### config.mk
export PLATFORM = ihp-sg13g2
export DESIGN_NAME = frame_serializer_nch
export DESIGN_NICKNAME = d
export VERILOG_FILES = /design/src/rtl/frame_serializer_nch_pkg.sv /design/src/rtl/frame_serializer_nch_lane.sv /design/src/rtl/frame_serializer_nch.sv
export SDC_FILE = /design/constraint.sdc
export NUM_CORES = 1
export LEC_CHECK = 0
export ABC_AREA = 0
export CELL_PAD_IN_SITES_DETAIL_PLACEMENT = 1
export CELL_PAD_IN_SITES_GLOBAL_PLACEMENT = 2
export CORE_MARGIN = 35
export CORE_UTILIZATION = 42
export DETAILED_ROUTE_END_ITERATION = 8
export DONT_BUFFER_PORTS = 1
export MAX_ROUTING_LAYER = Metal4
export PLACE_DENSITY = 0.83
export RECOVER_POWER = 100
export SETUP_SLACK_MARGIN = 0.3
export SLEW_MARGIN = 20
export SYNTH_ARGS = -nofsm -noshare
export SYNTH_HDL_FRONTEND = slang
export SYNTH_SLANG_ARGS = --single-unit
### constraint.sdc
create_clock -name Sclk -period 1.24 [get_ports Sclk]
set_input_delay 0.248 -clock Sclk [delete_from_list [all_inputs] [get_ports Sclk]]
set_output_delay 0.248 -clock Sclk [all_outputs]
set_load 0.01 [all_outputs]
### src/rtl/frame_serializer_nch_pkg.sv
// Shared types and helpers for the N-channel frame serializer.
// Latency: n/a (declarations only).
// Backpressure: n/a.
package frame_serializer_nch_pkg;

    typedef enum logic {
        IDLE  = 1'b0,
        SHIFT = 1'b1
    } state_t;

    // Widest channel word the field extractor can handle.
    localparam int MAX_WIDTH = 64;

    // Bit counter width for a given transmitted bit count, never below 1.
    function automatic int cnt_width(input int out_bits);
        return (out_bits <= 2) ? 1 : $clog2(out_bits);
    endfunction

    // Right-align the top out_bits bits of a width-bit channel word; the caller
    // keeps the low out_bits bits of the result, so the truncated LSBs drop away.
    function automatic logic [MAX_WIDTH-1:0] extract_field(
        input logic [MAX_WIDTH-1:0] word,
        input int                   width,
        input int                   out_bits
    );
        return word >> (width - out_bits);
    endfunction

endpackage

### src/rtl/frame_serializer_nch_lane.sv
// One serializer lane: holding register, shift register and bit-order select.
// Latency: output bit is a register bit, valid the cycle after transfer.
// Backpressure: none; obeys load/transfer/shift strobes from the shared FSM.
module serializer_lane
    import frame_serializer_nch_pkg::*;
#(
    parameter int WIDTH     = 40,
    parameter int OUT_BITS  = 40,
    parameter int LSB_FIRST = 0
) (
    input  logic             i_sclk,
    input  logic             i_reset_n,
    input  logic             i_clear,
    input  logic             i_load,
    input  logic             i_xfer,
    input  logic             i_shift,
    input  logic [WIDTH-1:0] i_word,
    output logic             o_bit
);

    logic [OUT_BITS-1:0] r_hold;
    logic [OUT_BITS-1:0] r_shift;
    logic [OUT_BITS-1:0] w_field;

    assign w_field = OUT_BITS'(extract_field(MAX_WIDTH'(i_word), WIDTH, OUT_BITS));

    // Holding register captures the kept field of an accepted load.
    always_ff @(posedge i_sclk or negedge i_reset_n) begin
        if (!i_reset_n) begin
            r_hold <= '0;
        end else if (i_clear) begin
            r_hold <= '0;
        end else if (i_load) begin
            r_hold <= w_field;
        end
    end

    // Shift register: transfer wins over shifting; zero fill empties it by word end.
    always_ff @(posedge i_sclk or negedge i_reset_n) begin
        if (!i_reset_n) begin
            r_shift <= '0;
        end else if (i_clear) begin
            r_shift <= '0;
        end else if (i_xfer) begin
            r_shift <= r_hold;
        end else if (i_shift) begin
            r_shift <= (LSB_FIRST != 0) ? (r_shift >> 1) : (r_shift << 1);
        end
    end

    assign o_bit = (LSB_FIRST != 0) ? r_shift[0] : r_shift[OUT_BITS-1];

endmodule

### src/rtl/frame_serializer_nch.sv
// N-channel lock-step parallel-to-serial output stage with error flags.
// Latency: first serial bit and OutReady one Sclk after Frame is sampled.
// Backpressure: load_ready low while hold is full; extra loads set overrun.
module frame_serializer_nch
    import frame_serializer_nch_pkg::*;
#(
    parameter int NCH       = 2,
    parameter int WIDTH     = 40,
    parameter int OUT_BITS  = 40,
    parameter int LSB_FIRST = 0
) (
    input  logic                 Sclk,
    input  logic                 Reset_n,
    input  logic                 Clear,
    input  logic                 Frame,
    input  logic                 load,
    input  logic [NCH*WIDTH-1:0] data_in,
    output logic                 load_ready,
    output logic [NCH-1:0]       OutputSerial,
    output logic                 OutReady,
    output logic                 overrun,
    output logic                 underrun,
    output logic                 frame_err
);

    localparam int CNT_W = cnt_width(OUT_BITS);

    state_t           r_state;
    logic [CNT_W-1:0] r_cnt;
    logic             r_hold_full;
    logic             r_out_ready;
    logic             r_overrun;
    logic             r_underrun;
    logic             r_frame_err;

    logic w_frame_ok;
    logic w_xfer;
    logic w_load_acc;
    logic w_shift;

    // A Frame is honoured when idle or on the last bit (back-to-back words).
    assign w_frame_ok = Frame && ((r_state == IDLE) || (r_cnt == '0));
    assign w_xfer     = w_frame_ok && r_hold_full;
    // A load is accepted into an empty hold or one being consumed this cycle.
    assign w_load_acc = load && (!r_hold_full || w_xfer);
    assign w_shift    = (r_state == SHIFT);

    // Shared FSM and bit counter; OutReady registered alongside the state.
    always_ff @(posedge Sclk or negedge Reset_n) begin
        if (!Reset_n) begin
            r_state     <= IDLE;
            r_cnt       <= '0;
            r_out_ready <= 1'b0;
        end else if (Clear) begin
            r_state     <= IDLE;
            r_cnt       <= '0;
            r_out_ready <= 1'b0;
        end else if (w_xfer) begin
            r_state     <= SHIFT;
            r_cnt       <= CNT_W'(OUT_BITS - 1);
            r_out_ready <= 1'b1;
        end else if (r_state == SHIFT) begin
            if (r_cnt == '0) begin
                r_state     <= IDLE;
                r_out_ready <= 1'b0;
            end else begin
                r_cnt <= r_cnt - 1'b1;
            end
        end
    end

    // Hold occupancy: an accepted load refills even when the hold is transferred.
    always_ff @(posedge Sclk or negedge Reset_n) begin
        if (!Reset_n) begin
            r_hold_full <= 1'b0;
        end else if (Clear) begin
            r_hold_full <= 1'b0;
        end else if (w_load_acc) begin
            r_hold_full <= 1'b1;
        end else if (w_xfer) begin
            r_hold_full <= 1'b0;
        end
    end

    // Sticky error flags, cleared only by reset or Clear.
    always_ff @(posedge Sclk or negedge Reset_n) begin
        if (!Reset_n) begin
            r_overrun   <= 1'b0;
            r_underrun  <= 1'b0;
            r_frame_err <= 1'b0;
        end else if (Clear) begin
            r_overrun   <= 1'b0;
            r_underrun  <= 1'b0;
            r_frame_err <= 1'b0;
        end else begin
            if (load && !w_load_acc)       r_overrun   <= 1'b1;
            if (w_frame_ok && !r_hold_full) r_underrun  <= 1'b1;
            if (Frame && !w_frame_ok)      r_frame_err <= 1'b1;
        end
    end

    for (genvar k = 0; k < NCH; k++) begin : g_lane
        serializer_lane #(
            .WIDTH    (WIDTH),
            .OUT_BITS (OUT_BITS),
            .LSB_FIRST(LSB_FIRST)
        ) u_lane (
            .i_sclk   (Sclk),
            .i_reset_n(Reset_n),
            .i_clear  (Clear),
            .i_load   (w_load_acc),
            .i_xfer   (w_xfer),
            .i_shift  (w_shift),
            .i_word   (data_in[k*WIDTH +: WIDTH]),
            .o_bit    (OutputSerial[k])
        );
    end

    assign load_ready = !r_hold_full;
    assign OutReady   = r_out_ready;
    assign overrun    = r_overrun;
    assign underrun   = r_underrun;
    assign frame_err  = r_frame_err;

endmodule
Word level (Yosys, flattened, before mapping)
Cells that the tools add are included.
{ "totals": {"register_bits": 172, "out_inout_bits": 7, "wordCells": 66} }
{ "classes": {"add_sub_neg": 1, "eq_ne": 1, "n_mux": 31, "bitwise_logic": 1, "n_reduce_logical": 21} }
{ "ops": {"columns": ["cell", "n"], "rows": [
  ["40-bit 2-to-1 mux", 10],
  ["6-bit 2-to-1 mux", 4],
  ["1-bit 2-to-1 mux", 17],
  ["3-bit nonzero test", 3],
  ["2-bit nonzero test", 4],
  ["1-bit logical AND", 6],
  ["6-bit zero test", 1],
  ["6-bit by 1-bit subtractor with 6-bit output (second input constant)", 1],
  ["2-bit AND reduction", 2],
  ["1-bit zero test", 3],
  ["3-bit != test (second input constant)", 1],
  ["1-bit logical OR", 2],
  ["1-bit inverter", 1]
]} }

Depth between registers and ports, before layout
Gate-level depths: netlist of run 1.
{ "logic_depth": {"depth_word": 10, "ltp_mapped": 7} }

Cells and area by module
Synthesis of run 1 repeated with hierarchy kept, for this count alone.
{ "hier_totals": {"hier_cells": 854, "hier_area_um2": 15418.6} }
{ "by_module_without_submodules": {"columns": ["mod", "instances", "cells_per_inst", "area_per_inst_um2", "seq_area_each_um2"], "rows": [
  ["serializer_lane", 2, 392, 7152.3, 3919.1],
  ["frame_serializer_nch", 1, 70, 1114.0, 587.9]
]} }

Worst setup path after synthesis of run 1
OpenSTA, ideal clock, no wires.
{ "synth_timing": {"path_kind": "reg-to-reg", "start": "register r_cnt[0]", "end": "register g_lane[0].u_lane.r_hold[0]", "arrival_ns": 0.980, "path_slack_ns": 0.134, "stages_incl_launch_ff": 8, "cell_sequence": "dfrbpq_1 > buf_8 > nor3_2 > and4_2 > o21ai_1 > buf_8 > buf_8 > o21ai_1"} }
{ "synth_via": {"elab_chain_cells": 7} }
{ "synth_rtl": {"columns": ["element", "line", "source"], "rows": [
  ["start: declaration", "frame_serializer_nch.sv:29", "logic [CNT_W-1:0] r_cnt;"],
  ["start signal: assignment", "frame_serializer_nch.sv:60", "r_cnt <= CNT_W'(OUT_BITS - 1);"],
  ["start signal: assignment", "frame_serializer_nch.sv:67", "r_cnt <= r_cnt - 1'b1;"],
  ["6-bit zero test", "frame_serializer_nch.sv:42", "assign w_frame_ok = Frame && ((r_state == IDLE) || (r_cnt == '0));"],
  ["1-bit logical OR", "frame_serializer_nch.sv:42", null],
  ["1-bit logical AND", "frame_serializer_nch.sv:42", null],
  ["1-bit logical AND", "frame_serializer_nch.sv:43", "assign w_xfer = w_frame_ok && r_hold_full;"],
  ["1-bit logical OR", "frame_serializer_nch.sv:45", "assign w_load_acc = load && (!r_hold_full || w_xfer);"],
  ["1-bit logical AND", "frame_serializer_nch.sv:45", null],
  ["2-bit nonzero test (no line)", null, null],
  ["end signal: assignment", "frame_serializer_nch_lane.sv:34", "r_hold <= w_field;"],
  ["end: declaration", "frame_serializer_nch_lane.sv:21", "logic [OUT_BITS-1:0] r_hold;"]
]} }
No other way between the ends.
A chain may end at the register's enable or synchronous reset.

Final worst setup path of run 1
{ "layout_timing": {"start": "register r_cnt[0]", "end": "register g_lane[1].u_lane.r_shift[39]"} }
{ "layout_via": {"elab_chain_cells": 6, "elab_cells_between_ends": 7} }
{ "layout_rtl": {"columns": ["element", "line", "source"], "rows": [
  ["6-bit zero test *", "frame_serializer_nch.sv:42", null],
  ["1-bit logical OR *", "frame_serializer_nch.sv:42", null],
  ["1-bit logical AND *", "frame_serializer_nch.sv:42", null],
  ["1-bit logical AND *", "frame_serializer_nch.sv:43", null],
  ["40-bit 2-to-1 mux", "frame_serializer_nch_lane.sv:44", "end else if (i_xfer) begin"],
  ["40-bit 2-to-1 mux", "frame_serializer_nch_lane.sv:42", "end else if (i_clear) begin"],
  ["end signal: assignment", "frame_serializer_nch_lane.sv:45", "r_shift <= r_hold;"],
  ["end signal: assignment", "frame_serializer_nch_lane.sv:47", "r_shift <= (LSB_FIRST != 0) ? (r_shift >> 1) : (r_shift << 1);"],
  ["end: declaration", "frame_serializer_nch_lane.sv:22", "logic [OUT_BITS-1:0] r_shift;"]
]} }
Mark *: on every way between the ends. The rest lies on a longest branch, timed or not.

==> metrics.txt, run 1 <==
outcome finished with violations; failing checks hold timing, fanout limit, setup timing; clock sink count 172; Synth Flop Type dfrbpq_1; die area 69200 sq um; Chip Width 263 microns; CTS Root Cell buf_8; Setup Crit Path Kind flop to flop; most instantiated library cell after synthesis dfrbpq_1; Leak 955 nW; Net Count, Synth 1063; Pwr Total 0.0158 W; Logic pwr share 10.7%; sequential share of power 52.4%; Critical Path AT 1.47 ns; CP bufs+invs 3; largest net degree at the start of global routing 173; max-slew violation count 0; CTS buffer count 49; clock share of power 36.9%; synthesized area per cell 16.0 sq um; Worst Hold Class input port to flop; Tapcells 0; Fill cells 2120; initial antenna violation count 0; period utilization 102%; Tmin final 1.26 ns; post-route ant nets 0; first-pass iteration count of the detailed router 4; n_diodes 0; Clock transition at path regs 0.03 ns; Slew HR 90.5%; clock latency on the worst-skew pair 0.38 ns; switch share 18.4%; Total Routing Usage GR 9.91%; max-cap viol count 0; Final Non-Filler Cells 1220; Internal 0.0129 W; max-fanout violation count 1; Synth area leaders dfrbpq_1, o21ai_1, nor3_1; DR WL/cell 35.1 microns; grt ovf 0; post-synthesis sequential area ratio 53.8%; total number of vias 8180; Setup Total Neg Slack -0.0498 ns; IO Count 92; Post-synth top cells dfrbpq_1, o21ai_1, nor3_1, a21oi_1, inv_1; final setup vio count 5; Hold Worst Slack -0.0247 ns; count of cell types in the netlist 25; CTS HTree Levels 5; CTS max path bufs 3; Worst setup SP type flop; Initial Util 42.9%; pwr/cell area 693 nW/um^2; required time of the worst setup path 1.45 ns; gpl congestion 0.614; FMAX 794 MHz; synthesis warning total 1; share of cells above drive strength 1 34.5%; Net Switching 0.00290 W; Worst path slowest cell dfrbpq_2; Via density 6.70; IO Port Bufs 0; Worst Path Max Fanout 7; worst-path cell chain or3_1 > o21ai_1 > buf_2 > buf_16 > buf_16 > a21oi_2 > nor4_2; Tightest Pin Transition 0.239 ns; final layout net count 1295; most numerous cell on the critical path buf_16; Fin. Hold Viols 11; core area 36500 sq um; RSZ-0062 raised after global routing true; Placed Cells 1035; Max stage delay on crit path 0.20 ns; DRT iter0 DRCs 456; # rows 50; clock skew 0.0147 ns; mapped cell area 15700 sq um; number of synthesized register bits 172; final worst setup slack -0.0200 ns; Synth top area share 53.8%; Reg2Reg Setup Slack -0.02 ns; dominant cell type by area after synthesis dfrbpq_1; DPL Wire Length 24.0 mm; vias in the first global route 8572; family with the most delay on the worst path buffers and inverters; global-route wire length before repair 59.3 mm; CTS tree done; DRC errors left 0; area grow syn2layout 45.3%; endpoint class of the critical path flop; Post-Synthesis Cells 978; Post-Route WL 42.8 mm; worst vdd ir 0.0108 V; Die Ht 263 microns
## metal layers
metal	vias to the layer above	global-route usage (%)	share of wire, %	routed length (microns)
Metal5	-	-	0	0
Metal2	3982	18.7	57	24400
Metal1	4022	-	-	-
Metal3	176	10.8	39	16900
Metal4	0	0.0369	3.5	1520
## kinds of logic (layout without fill, tap and decap cells)
| group | count (synthesis) | count (layout) | share of synthesized area (%) |
|---|---|---|---|
| flops | 172 | 172 | 53.8 |
| compound gates | 263 | 263 | 15.4 |
| simple gates | 347 | 347 | 21.1 |
| buf+inv | 194 | 436 | 9.49 |
| mux | 1 | 1 | 0.116 |
| xor+xnor | 1 | 1 | 0.0927 |
## cells in the final DEF (no fill, tap or decap), drive strengths merged
| cell type | n |
|---|---|
| nand2 | 5 |
| buf | 259 |
| nor2b | 1 |
| mux2 | 1 |
| and2 | 3 |
| a21o | 1 |
| nand3b | 2 |
| nor3 | 159 |
| a221oi | 4 |
| a21oi | 89 |
| nor4 | 78 |
| nand2b | 82 |
| or3 | 3 |
| or2 | 1 |
| inv | 99 |
| dlygate4sd3 | 78 |
| xor2 | 1 |
| and4 | 2 |
| nor2 | 11 |
| dfrbpq | 172 |
| o21ai | 169 |
## through the flow
stage	instance area [sq um]	utilization, %	worst slack [ns]
3_3_place_gp	16200	44.5	-0.0221
5_1_grt	22800	62.4	-0.0576
3_5_place_dp	16200	44.6	-0.130
6_report	22800	62.4	-0.0200
4_1_cts	21300	58.3	0.0448
2_1_floorplan	15900	-	0.160
## flip-flops by register name (all words and copies together), names as in the netlist
name                   cells
OutReady                   1
frame_err                  1
g_lane.u_lane.r_hold      80
g_lane.u_lane.r_shift     80
overrun                    1
r_cnt                      6
r_hold_full                1
r_state                    1
underrun                   1
## final timing paths
path / start / endpoint / cells after the start
hold reg to reg: g_lane[1].u_lane.r_hold[11] / g_lane[1].u_lane.r_hold[11] / 2
setup / recovery: r_cnt[0] / g_lane[1].u_lane.r_shift[39] / 7
min in group asynchronous: Reset_n / g_lane[0].u_lane.r_hold[35] / 0
max in group asynchronous: Reset_n / g_lane[0].u_lane.r_hold[6] / 0
setup reg to reg: r_cnt[0] / g_lane[1].u_lane.r_shift[39] / 7
hold / removal: Clear / g_lane[1].u_lane.r_shift[31] / 1
## power groups by stage
stage               clock network [W]  logic, W  registers [W]
floorplan                           0  0.000775        0.00823
global route                  0.00608   0.00180        0.00830
detailed placement                  0  0.000951        0.00829
CTS                           0.00578   0.00139        0.00825
finish                        0.00582   0.00168        0.00827
global placement                    0  0.000924        0.00828
## area by class of cell
class | count | area [sq um] | share of cell area [%]
clock inverters | 12 | 65.3 | 0.287
flip-flops and latches | 172 | 8440 | 37.1
repair buffers | 288 | 4880 | 21.4
inverters | 87 | 486 | 2.14
clock buffers | 49 | 1500 | 6.61
multi-input cells | 612 | 7380 | 32.4
## what timing repair did
action,4_1_cts,5_1_grt
setup endpoints to repair,172,174
pin swaps,59,75
hold buffers,75,3
setup buffers,29,17
gates resized for setup,259,152
gates cloned,0,0
hold endpoints to repair,76,3
Power figures use the tool's default switching activity.
==> run 2, diff against run 1 <==
ABC_AREA = 1   (was 0)
CORE_UTILIZATION = 41   (was 42)
RECOVER_POWER = 25   (was 100)
==> run 2 against run 1 <==
  * The flow finishes with violations (fanout limit, setup timing)
  * Sequential share of layout area grew 4.8 points
  * Fmax is 17% lower
  * Synthesized cell count increased by 3.0%
  * Die area fell by 0.47%
  * Sequential power down 0.6%
  * Critical endpoint is now r_cnt[1]
  * Largest cell class unchanged
  * Largest power group unchanged
==> metrics.txt, run 2 <==
synthesized area per cell 15.1 sq um (-5.8%); Post-Route WL 31.7 mm (-26%); post-route ant nets 0 (unchanged); max-cap viol count 0 (unchanged); DR WL/cell 25.8 microns (-26%); post-synthesis sequential area ratio 55.5% (+1.7 points); # rows 50 (unchanged); clock sink count 172 (unchanged); fin area 20100 sq um (-11%); outcome finished with violations; clock latency on the worst-skew pair 0.37 ns (about the same); Metal3 wire len 13.3 mm (-21%); global-route wire length before repair 48.4 mm (-18%); final worst setup slack -0.285 ns (-0.265 ns); dominant cell type by area after synthesis dfrbpq_1; RSZ-0062 raised after global routing true; Routed Metal4 length 430 microns (-72%); period utilization 123% (+21 points); worst vdd ir 0.0132 V (+23%); Net Count, Synth 1092 (+2.7%); count of cell types in the netlist 20 (-20%); grt ovf 0 (unchanged); area occupied by multi-input gates 5330 sq um (-28%); Synth Flop Type dfrbpq_1; Max stage delay on crit path 0.19 ns (about the same); Synth area leaders dfrbpq_1, nor2_1, inv_1; Clock transition at path regs 0.03 ns (about the same); Tmin final 1.53 ns (+0.265 ns); Worst Hold Class input port to asynchronous set/reset pin; most instantiated library cell after synthesis nor2_1; Fill cells 2316 (+9.2%); synthesis warning total 1 (unchanged); endpoint class of the critical path flop; CTS HTree Levels 5 (unchanged); die area 68900 sq um (-0.47%); core area 36300 sq um (-0.50%); required time of the worst setup path 1.48 ns (+0.03 ns); Post-Synthesis Cells 1007 (+3.0%); Die Ht 262 microns (-0.24%); CTS Root Cell buf_8; Worst path slowest cell dfrbpq_2; Post-synth top cells nor2_1, dfrbpq_1, inv_1, nand2_1, o21ai_1; final setup vio count 167 (+162); DRT iter0 DRCs 227 (-50%); Chip Width 262 microns (-0.24%); gpl congestion 0.617 (+0.51%); area grow syn2layout 32.7%; commonest non-fill, non-tap cell in the layout inv_1; most numerous cell on the critical path buf_2; first-pass iteration count of the detailed router 4 (unchanged); CTS tree done; DRC errors left 0 (unchanged); Leak 1060 nW (+11%); worst-path cell chain nor3_2 > nand3_1 > nand2_2 > nand3_1 > buf_1 > buf_1 > buf_1 > buf_2 > buf_2 > buf_2 > buf_2 > nand3_1 > o21ai_1; biggest regs g_lane.u_lane.r_hold: 80 flops, g_lane.u_lane.r_shift: 80 flops, r_cnt: 6 flops; Setup Crit Path Kind flop to flop; Via density 5.48 (-18%); Tapcells 0 (unchanged); total number of vias 6727 (-18%); max-slew violation count 0 (unchanged); FMAX 656 MHz (-17%); Initial Util 41.8% (-1.1 points); clock skew 0.00531 ns (-0.00938 ns); max-fanout violation count 1 (unchanged); DP Area 15600 sq um (-4.0%); initial antenna violation count 0 (unchanged); Metal2 WL 17.9 mm (-26%); IO Count 92 (unchanged); Placed Cells 1051 (+1.5%); failing checks fanout limit, setup timing; largest net degree at the start of global routing 173 (unchanged); Pwr Total 0.0154 W (-2.6%); Register Area 8430 sq um (-0.11%); CTS buffer count 49 (unchanged); mapped cell area 15200 sq um (-3.0%); CTS max path bufs 3 (unchanged); Worst setup SP type flop; Tightest Pin Transition 0.252 ns (+0.0125 ns); Synth top area share 55.5% (+1.7 points); share of cells above drive strength 1 25.7% (-8.8 points); number of synthesized register bits 172 (unchanged); IO Port Bufs 0 (unchanged); DPL Wire Length 20.7 mm (-14%); Critical Path AT 1.77 ns (+0.30 ns); Worst Path Max Fanout 4 (-3); n_diodes 0 (unchanged); Hold Worst Slack 0.0163 ns (+0.0410 ns); vias in the first global route 7380 (-14%); Final Non-Filler Cells 1228 (+0.66%); commonest cells after routing, fill and taps aside inv_1, dfrbpq_1, nor2_1, nor2_2, nand2_1; Fin. Hold Viols 0 (-11); Reg2Reg Setup Slack -0.29 ns (-0.27 ns); final layout net count 1303 (+0.62%); Total Routing Usage GR 8.14% (-1.8 points); pwr/cell area 762 nW/um^2 (+10%); Slew HR 90.0% (-0.50 points); Reg2Reg Depth 13 (+6)
run 2: cell types whose count changed after synthesis, moves of 78 or more:
cell,change
inv_1,+82
o21ai_1,-81
nand2_1,+99
nor3_1,-156
nand2b_1,-82
nor2_1,+251
nor4_1,-78
run 2: worst paths after layout:
kind | end | start
max | r_cnt[1] | r_cnt[2]
min | g_lane[1].u_lane.r_shift[10] | Reset_n
max reg2reg | r_cnt[1] | r_cnt[2]
min reg2reg | g_lane[0].u_lane.r_shift[0] | g_lane[0].u_lane.r_shift[0]
max in group asynchronous | g_lane[0].u_lane.r_shift[10] | Reset_n
min in group Sclk | frame_err | Frame
run 2: report_power, final:
part / internal [W] / switching [W] / total, W
Sequential: 0.00808 / 0.000142 / 0.00822
Combinational: 0.000748 / 0.000698 / 0.00145
Clock: 0.00385 / 0.00183 / 0.00569
Total: 0.0127 / 0.00267 / 0.0154
run 2: per-layer routing:
layer   GRT usage, %  up-vias  part of all wire [%]
Metal5             -        -                     0
Metal3          9.19       69                    42
Metal1             -     3623                     -
Metal2          14.9     3035                    57
Metal4        0.0431        0                   1.4
run 2: repair_timing:
action | CTS | global route
setup buffers | 26 | 8
setup endpoints to repair | 170 | 172
endpoints found under the hold margin | 85 | 0
gates resized for setup | 92 | 126
pin swaps | 18 | 45
hold buffers | 82 | 0
run 2: critical path, delay by kind of cell, from the launching register on:
kind	cells	cell delay [ns]
compound gates	1	0.11
buf+inv	7	0.58
flops	1	0.19
simple gates	5	0.53
run 2: kinds of logic after synthesis:
group | share of synthesized area (%)
simple gates | 22.1
buf+inv | 12.1
flops | 55.5
compound gates | 10.3
run 2: final cells by class:
class	instances	share of cell area, %
flip-flops and latches	172	41.9
clock inverters	12	0.324
clock buffers	49	7.47
repair buffers	220	19.1
multi-input cells	604	26.5
inverters	171	4.73
run 2: per-stage QoR:
step | worst slack (ns) | util, % | TNS (ns)
final | -0.285 | 55.5 | -25.91
after global routing | -0.383 | 55.5 | -43.52
after CTS | -0.0840 | 53.3 | -8.45
after detailed placement | -0.153 | 43.0 | -16.20
after global placement | -0.141 | 43.0 | -11.76
after floorplan | -0.0412 | - | -1.18
==> run 3, diff against run 2 <==
CELL_PAD_IN_SITES_DETAIL_PLACEMENT = default   (was 1)
CELL_PAD_IN_SITES_GLOBAL_PLACEMENT = default   (was 2)
CORE_UTILIZATION = 55   (was 41)
PLACE_DENSITY = 0.75   (was 0.83)
==> run 3 against run 2 <==
  * The flow finishes with violations (hold timing, fanout limit, setup timing)
  * Sequential share of layout area decreased by 0.079 points
  * Combinational power increased by 3%
  * Setup slack improved by 0.081 ns
  * First-iteration DRC count increased by 50%
  * Via count increased by 1.8%
  * Power increased by 0.45%
  * Design area increased by 0.19%
  * Die area decreased by 19%
  * Critical endpoint is now g_lane[1].u_lane.r_shift[17]
  * Largest cell class unchanged
==> metrics.txt, run 3 (synthesis results as in run 2) <==
outcome finished with violations; failing checks hold timing, fanout limit, setup timing; final setup vio count 164 (-1.8%); period utilization 116% (-6.6 points); commonest cells after routing, fill and taps aside inv_1, dfrbpq_1, nor2_1, nor2_2, nand2_1; # rows 43 (-14%); Worst Hold Class input port to asynchronous set/reset pin; final layout net count 1309 (+0.46%); Pwr Total 0.0154 W (+0.45%); Metal2 WL 17.4 mm (-3.1%); IO Count 92 (unchanged); DP Area 15800 sq um (+1.5%); grt ovf 0 (unchanged); required time of the worst setup path 1.49 ns (about the same); DP Worst Slack -0.265 ns (-0.112 ns); endpoint class of the critical path flop; DRC errors left 0 (unchanged); worst vdd ir 0.0171 V (+30%); Placed Cells 1059 (+0.76%); Slew HR 87.9% (-2.1 points); max-cap viol count 0 (unchanged); clock latency on the worst-skew pair 0.38 ns (about the same); RSZ-0062 raised after global routing true; Setup Crit Path Kind flop to flop; CTS Root Cell buf_8; vias in the first global route 6991 (-5.3%); DPL Wire Length 19.1 mm (-7.6%); Tmin final 1.44 ns (-0.0814 ns); Post-Route WL 30.5 mm (-3.9%); first-pass iteration count of the detailed router 4 (unchanged); Routed Metal4 length 1.26 mm (+190%); Reg2Reg Setup Slack -0.20 ns (+0.08 ns); Chip Width 236 microns (-10%); max-slew violation count 0 (unchanged); Leak 633 nW (-40%); max-fanout violation count 1 (unchanged); Die Ht 236 microns (-10%); initial antenna violation count 0 (unchanged); CTS buffer count 49 (unchanged); DR WL/cell 24.7 microns (-4.3%); Initial Util 56.2% (+14 points); share of cells above drive strength 1 25.3% (-0.45 points); core area 27000 sq um (-26%); FMAX 693 MHz (+5.6%); DRT iter0 DRCs 341 (+50%); Critical Path AT 1.70 ns (-0.07 ns); largest net degree at the start of global routing 173 (unchanged); Tightest Pin Transition 0.304 ns (+0.0523 ns); Final Non-Filler Cells 1234 (+0.49%); n_diodes 0 (unchanged); final worst setup slack -0.204 ns (+0.0814 ns); post-route ant nets 0 (unchanged); global-route wire length before repair 46.7 mm (-3.6%); fin area 20200 sq um (+0.19%); commonest non-fill, non-tap cell in the layout inv_1; area grow syn2layout 32.9%; Worst Path Max Fanout 8 (+4); IO Port Bufs 0 (unchanged); total number of vias 6846 (+1.8%); Hold Worst Slack -0.00515 ns (-0.0214 ns); Metal3 wire len 11.8 mm (-11%); clock skew 0.00997 ns (+0.00466 ns); Total Routing Usage GR 9.90% (+1.8 points); Fin. Hold Viols 5 (+5); Clock transition at path regs 0.03 ns (about the same); Via density 5.55 (+1.3%); die area 55800 sq um (-19%); CTS tree done; CTS max path bufs 3 (unchanged); gpl congestion 0.635 (+2.9%); Tapcells 0 (unchanged); pwr/cell area 764 nW/um^2 (+0.26%); Worst setup SP type flop; biggest regs g_lane.u_lane.r_hold: 80 flops, g_lane.u_lane.r_shift: 80 flops, r_cnt: 6 flops; clock sink count 172 (unchanged); CTS HTree Levels 5 (unchanged)
## run 3: cell count changes in the layout (fill, tap and decap cells not counted), sizes merged
cell	before	now
buf	187	192
dlygate4sd3	82	83
## run 3: final cells by class
type / count / area [sq um]
flip-flops and latches: 172 / 8430
clock buffers: 49 / 1500
clock inverters: 12 / 65.3
fillers: 1035 / 6810
multi-input cells: 604 / 5350
inverters: 171 / 954
repair buffers: 226 / 3880
## run 3: through the flow
stage                     TNS (ns)  util (%)
after global placement       -3.55      58.6
final                       -18.71      74.8
after CTS                    -6.24      73.1
after detailed placement    -12.86      58.7
after floorplan              -1.18         -
after global routing        -32.51      74.8
## run 3: critical path, stage by stage (launching register included)
cell and delay (ns):
dfrbpq_2 0.18, nor3_2 0.11, nand3_1 0.13, nand2_2 0.06, nand3_1 0.15, buf_2 0.13
inv_4 0.03, nand2_2 0.11, buf_8 0.13, buf_8 0.09, nor2_1 0.08, nor2_1 0.06
nor2_2 0.06
## run 3: layer usage
metal	vias to the layer above	part of all wire, %	track usage, %
Metal1	3635	-	-
Metal2	3040	57	19.1
Metal3	171	39	10.3
Metal4	0	4.1	0.203
Metal5	-	0	-
## run 3: where the power goes
part | internal (W) | switching [W]
registers | 0.00808 | 0.000151
logic | 0.000791 | 0.000706
clock network | 0.00386 | 0.00184
## run 3: final timing paths
check,from,to,cells after the start
hold reg to reg,g_lane[1].u_lane.r_shift[7],g_lane[1].u_lane.r_shift[7],2
min in group Sclk,Clear,g_lane[0].u_lane.r_hold[37],4
hold / removal,Reset_n,g_lane[0].u_lane.r_hold[27],0
setup / recovery,r_cnt[0],g_lane[1].u_lane.r_shift[17],12
setup reg to reg,r_cnt[0],g_lane[1].u_lane.r_shift[17],12
max in group asynchronous,Reset_n,g_lane[0].u_lane.r_shift[9],0
## run 3: repair_timing
action / in CTS / in global routing
resized for setup: 114 / 80
hold endpoints to repair: 86 / 0
pin swaps: 46 / 53
setup buffers: 25 / 6
hold buffers: 83 / 0
setup endpoints to repair: 170 / 173
gates cloned: 0 / 0
